===== config.mk =====
export PLATFORM = ihp-sg13g2
export DESIGN_NAME = instruction_prefetch_queue
export DESIGN_NICKNAME = d
export VERILOG_FILES = /design/src/rtl/instruction_prefetch_queue.sv
export SDC_FILE = /design/constraint.sdc
export NUM_CORES = 2
export LEC_CHECK = 0
export ABC_AREA = 1
export BUFFER_PORTS_ARGS = -buffer_cell sg13g2_buf_2
export CAP_MARGIN = 5
export CORE_ASPECT_RATIO = 0.6
export CORE_MARGIN = 20
export CORE_UTILIZATION = 40
export DETAILED_ROUTE_END_ITERATION = 16
export GPL_TIMING_DRIVEN = 0
export PLACE_DENSITY = 0.6
export SETUP_SLACK_MARGIN = 0.05
export SYNTH_ARGS = -nofsm -noshare
export SYNTH_HDL_FRONTEND = slang
export SYNTH_SLANG_ARGS = --single-unit

===== constraint.sdc =====
create_clock -name i_clock -period 2.35 [get_ports i_clock]
set_input_delay 0.47 -clock i_clock [delete_from_list [all_inputs] [get_ports i_clock]]
set_output_delay 0.47 -clock i_clock [all_outputs]
set_load 0.01 [all_outputs]

===== src/rtl/instruction_prefetch_queue.sv =====
// -----------------------------------------------------------------------------
// instruction_prefetch_queue
//
// Byte-granular circular prefetch queue sitting between the bus/fetch unit and
// decode_stage_prefix. The fetch side pushes up to FETCH_BYTES code bytes per
// beat; decode sees a WINDOW-byte look-ahead starting at the queue head and
// retires 1..WINDOW bytes per cycle once it has sized an instruction. A flush
// (branch or exception) drops everything queued.
//
// Ports
//   i_clock             rising-edge clock
//   i_reset_n           asynchronous active-low reset
//   i_flush             discard all queued bytes (highest priority)
//   i_fetch_valid       fetch beat present
//   i_fetch_data        fetch bytes, lane 0 = [7:0] = lowest address
//   i_fetch_byte_count  valid low lanes in the beat, 1..FETCH_BYTES
//   o_fetch_ready       free space >= FETCH_BYTES
//   o_instruction       look-ahead window, [0] = head byte, 8'h00 past valid
//   o_valid_bytes       valid window bytes, min(occupancy, WINDOW)
//   i_consume_valid     decode retires bytes this cycle
//   i_consume_bytes     bytes retired, 1..o_valid_bytes
//   o_consume_error     one-cycle pulse: previous consume was illegal
//   o_occupancy         bytes held, 0..DEPTH_BYTES
// -----------------------------------------------------------------------------
module instruction_prefetch_queue #(
    parameter int DEPTH_BYTES = 32,
    parameter int WINDOW      = 16,
    parameter int FETCH_BYTES = 4
) (
    input  logic                                 i_clock,
    input  logic                                 i_reset_n,
    input  logic                                 i_flush,
    input  logic                                 i_fetch_valid,
    input  logic [8*FETCH_BYTES-1:0]             i_fetch_data,
    input  logic [$clog2(FETCH_BYTES+1)-1:0]     i_fetch_byte_count,
    output logic                                 o_fetch_ready,
    output logic [7:0]                           o_instruction [0:WINDOW-1],
    output logic [$clog2(WINDOW+1)-1:0]          o_valid_bytes,
    input  logic                                 i_consume_valid,
    input  logic [$clog2(WINDOW+1)-1:0]          i_consume_bytes,
    output logic                                 o_consume_error,
    output logic [$clog2(DEPTH_BYTES+1)-1:0]     o_occupancy
);

    localparam int PTR_W = $clog2(DEPTH_BYTES);
    localparam int OCC_W = $clog2(DEPTH_BYTES + 1);
    localparam int VB_W  = $clog2(WINDOW + 1);
    localparam int CNT_W = $clog2(FETCH_BYTES + 1);

    // Registered state
    logic [PTR_W-1:0] r_head;
    logic [PTR_W-1:0] r_tail;
    logic [OCC_W-1:0] r_occupancy;
    logic             r_consume_error;
    logic [7:0]       r_mem [DEPTH_BYTES];

    // Decoded control
    logic             w_fetch_ready;
    logic [VB_W-1:0]  w_valid_bytes;
    logic             w_fetch_count_ok;
    logic             w_fetch_fire;
    logic             w_consume_legal;
    logic             w_consume_fire;
    logic             w_consume_illegal;
    logic [OCC_W-1:0] w_bytes_in;
    logic [OCC_W-1:0] w_bytes_out;

    // Ready only when a full-width beat is guaranteed to fit, so the source
    // never has to know how many lanes the next beat will carry.
    assign w_fetch_ready = (r_occupancy <= OCC_W'(DEPTH_BYTES - FETCH_BYTES));

    assign w_valid_bytes = (r_occupancy >= OCC_W'(WINDOW)) ? VB_W'(WINDOW)
                                                           : VB_W'(r_occupancy);

    // Byte counts of 0 or above FETCH_BYTES are treated as an empty beat.
    assign w_fetch_count_ok = (i_fetch_byte_count != '0) &&
                              (i_fetch_byte_count <= CNT_W'(FETCH_BYTES));

    // Flush squashes both sides of the queue, including the error report.
    assign w_fetch_fire      = !i_flush && i_fetch_valid && w_fetch_ready && w_fetch_count_ok;
    assign w_consume_legal   = (i_consume_bytes != '0) && (i_consume_bytes <= w_valid_bytes);
    assign w_consume_fire    = !i_flush && i_consume_valid && w_consume_legal;
    assign w_consume_illegal = !i_flush && i_consume_valid && !w_consume_legal;

    assign w_bytes_in  = w_fetch_fire   ? OCC_W'(i_fetch_byte_count) : '0;
    assign w_bytes_out = w_consume_fire ? OCC_W'(i_consume_bytes)    : '0;

    // NOTE: sequential state uses non-blocking (<=) so every register samples
    // the pre-edge values; blocking here would create order-dependent races.
    always_ff @(posedge i_clock or negedge i_reset_n) begin
        if (!i_reset_n) begin
            r_head          <= '0;
            r_tail          <= '0;
            r_occupancy     <= '0;
            r_consume_error <= 1'b0;
        end else begin
            r_consume_error <= w_consume_illegal;
            if (i_flush) begin
                r_head      <= '0;
                r_tail      <= '0;
                r_occupancy <= '0;
            end else begin
                if (w_fetch_fire)
                    r_tail <= r_tail + PTR_W'(i_fetch_byte_count);
                if (w_consume_fire)
                    r_head <= r_head + PTR_W'(i_consume_bytes);
                r_occupancy <= r_occupancy + w_bytes_in - w_bytes_out;
            end
        end
    end

    // NOTE: the byte array has no reset; bytes outside head..tail are never
    // presented (the window masks them to 8'h00), so clearing it buys nothing
    // and would keep it from mapping onto plain RAM.
    // Pointers are power-of-two wide, so tail+i wraps a beat across the end
    // of storage without any extra logic.
    always_ff @(posedge i_clock) begin
        for (int i = 0; i < FETCH_BYTES; i++) begin
            if (w_fetch_fire && (CNT_W'(i) < i_fetch_byte_count))
                r_mem[r_tail + PTR_W'(i)] <= i_fetch_data[8*i +: 8];
        end
    end

    // Window decodes purely from registered state; unused lanes read 8'h00,
    // which decode_stage_prefix treats as a non-prefix byte.
    always_comb begin
        for (int k = 0; k < WINDOW; k++) begin
            o_instruction[k] = (VB_W'(k) < w_valid_bytes) ? r_mem[r_head + PTR_W'(k)]
                                                          : 8'h00;
        end
    end

    assign o_fetch_ready   = w_fetch_ready;
    assign o_valid_bytes   = w_valid_bytes;
    assign o_consume_error = r_consume_error;
    assign o_occupancy     = r_occupancy;

endmodule

==> qor.txt <==
Reg2Reg Depth: 28
Initial antenna violation count: 0
Total CTS buffers: 44
Worst hold path class: flip-flop to flip-flop
FP Rows: 78
Hold Crit Endpoint: r_mem[10][0]
Worst slew margin: 0.726
Max-fanout violation count: 0
Most frequent cells in the layout: o21ai_1, nand2_1, buf_1
DR vias: 51,800
Max_cap viols: 0
Most common cell after layout, fill and taps aside: o21ai_1
Yosys reg bits: 273
First-pass GRT wire length: 440,000 um
Setup repair after global routing missed its margin: true
R2R Path End: r_mem[9][2]
Area after DPL: 66,900 um^2
DIE WIDTH: 541 um
Final hold viol count: 0
CTS tree: built
Clock latency on the worst-skew pair: 0.30 ns
H-Tree Depth: 3
Gpl congestion: 0.891
Sw power: 14.3 mW
Tapcell Cnt: 0
Worst Path Arrival: 2.40 ns
Clock skew: 0.0125 ns
Via-per-instance ratio: 7.25
IO Pins: 186
CP max FO: 8
Mapped cell area: 60,200 um^2
Hold-fix buffer count after cts: 0
Hold path cells: 2
Final #Nets: 7,192
Vias in the first global route: 47,000
Area growth, synth to finish: 41.7%
Ys Warns: 1
Clk sinks: 273
Sequential Power Share: 0.236
Initial Util: 0.408
Critical path capture point type: output port
Gr ovfl total: 0
CTS clk-pin slew, worst paths: 0.03 ns
Period minus WS final: 2.87 ns
Pwr/cell area: 369 nW/um^2
Primary FF master, synth: dfrbpq_1
DRT iter0 DRCs: 6,798
Peak supply drop: 0.0180 V
Clk network pwr share: 0.155
Share of layout cells above drive strength 1: 0.228
R2R Setup Slk: -0.22 ns
Gr usage total: 0.223
Syn avg cell area: 10.7 um^2
Reg2reg start: o_occupancy[1]
Routed WL: 336,000 um
Clock Tree Root: buf_16
Die area: 184,000 um^2
# DRC: 0
Sequential fraction of the synthesis area: 0.222
Die Y: 341 um
Placed wire-length estimate: 272,000 um
Wire length per cell: 47.0 um
Longest Clk Path Bufs: 3
Required time of the worst setup path: 1.88 ns
Hold Slack: 0.305 ns
Drt pass-1 iters: 6
Worst slew pin tran: 0.687 ns
Internal Pwr Total: 17.2 mW
Sw Share: 0.454
Largest net degree at the start of global routing: 9
Logic pwr share: 0.609
Worst Hold Launch: r_mem[10][0]
Max Fclk: 0.348 GHz
Netlist cell types: 35
Core Area: 148,000 um^2
Port Buffer Count: 147
Violated checks: setup timing
Setup crit start kind: flip-flop
Final Max Tran Viols: 0
Final Worst Setup Slack: -0.522 ns
Power consumption: 31.5 mW
Leak: 4620 nW
# diodes: 0
CP Class: flip-flop to output port
Cell count after synthesis: 5,644
Count of final setup violators: 370
Fin area: 85,400 um^2
Antenna-violating nets left: 0
Status: finished, violations left
Final Cycle Share: 1.22
## routing by layer
| metal | routed length, um | global-route usage | up-vias |
|---|---|---|---|
| Metal2 | 102000 | 0.362 | 22900 |
| Metal1 | - | - | 21900 |
| Metal3 | 152000 | 0.393 | 5265 |
| Metal5 | 42700 | 0.0869 | - |
| Metal4 | 39600 | 0.0387 | 1717 |
## critical path, stage by stage, from the launching register on
cell and delay (ns):
dfrbpq_2 0.18, buf_8 0.08, buf_16 0.08, buf_16 0.07, buf_16 0.08, buf_16 0.08, buf_16 0.07, buf_8 0.07
o21ai_1 0.47, inv_1 0.14, o21ai_1 0.14, buf_2 0.13, nor2_1 0.05, a21oi_2 0.11, a21oi_1 0.09, nand2_1 0.06
a21oi_2 0.07, buf_2 0.10
## cell families (layout without fill, tap and decap cells)
logic type,after synthesis,after routing,share of synthesized area
compound gates,2226,2226,0.349
simple gates,1883,1883,0.245
buf+inv,1158,2411,0.155
flops,273,273,0.222
mux,76,76,0.0229
xor+xnor,27,27,0.00651
other cells,1,256,0.000121
## state kept, by name, summed over array words and instances, names as in the netlist
| name | flops |
|---|---|
| o_consume_error | 1 |
| r_head | 5 |
| o_occupancy | 6 |
| r_tail | 5 |
| r_mem | 256 |
## final cells by class
class                      count  area [um^2]
buffer                       591         7960
clock buffer                  50         2270
clock inverter                 1         7.26
fill                        8342        62300
inverter                     562         3560
multi-input combinational   4212        39200
sequential                   273        13400
tie                          256         1860
timing repair buffer        1207        17100
## synth_stat cells, drive strengths merged, types with 4 or more instances
| cell type | n | area share |
|---|---|---|
| a221oi | 26 | 0.0063 |
| a21oi | 730 | 0.11 |
| a21o | 11 | 0.0023 |
| xnor2 | 21 | 0.0051 |
| nand3b | 4 | 0.00084 |
| xor2 | 6 | 0.0014 |
| nor2 | 335 | 0.043 |
| nor3 | 22 | 0.0038 |
| a22oi | 330 | 0.059 |
| mux2 | 76 | 0.023 |
| nand2 | 1105 | 0.13 |
| nand3 | 190 | 0.029 |
| buf | 596 | 0.10 |
| nand2b | 202 | 0.030 |
| o21ai | 1129 | 0.17 |
| and2 | 6 | 0.00090 |
| inv | 562 | 0.055 |
| dfrbpq | 273 | 0.22 |
| nor2b | 11 | 0.0017 |
## power by group through the flow
stage	Combinational, mW	Sequential (mW)	Clock [mW]
after global routing	19.6	7.43	4.99
after global placement	14.1	7.41	0
after detailed placement	14.9	7.42	0
after floorplan	8.16	7.14	0
after CTS	16.6	7.38	4.78
final	19.2	7.42	4.88
## stage by stage
stage	setup WS (ns)	std cells	setup TNS [ns]	utilization
6_report	-0.522	7152	-69.01	0.578
5_1_grt	-0.458	7152	-91.22	0.578
4_1_cts	-0.382	7011	-65.63	0.550
3_5_place_dp	-2.00	6527	-460.07	0.453
3_3_place_gp	-0.403	6046	-47.41	0.430
2_1_floorplan	0.366	5899	0	-
## worst max-delay path by stage
stage | from | to | slack (ns) | cells after the start
CTS | r_head[0] | o_instruction[69] | -0.38 | 16
global placement | r_head[0] | o_instruction[48] | -0.40 | 12
floorplan | i_fetch_byte_count[1] | r_mem[20][0] | 0.37 | 19
global route | r_head[0] | o_instruction[123] | -0.46 | 18
detailed placement | o_occupancy[1] | r_mem[4][7] | -2.00 | 30
finish | r_head[0] | o_instruction[18] | -0.52 | 17
## timing repair
| item | 4_1_cts | 5_1_grt |
|---|---|---|
| pin swaps | 447 | 301 |
| resized for setup | 1141 | 491 |
| gates cloned | 0 | 0 |
| setup buffers | 440 | 151 |
| setup endpoints to repair | 395 | 389 |
(Power assumes the default switching activity.)
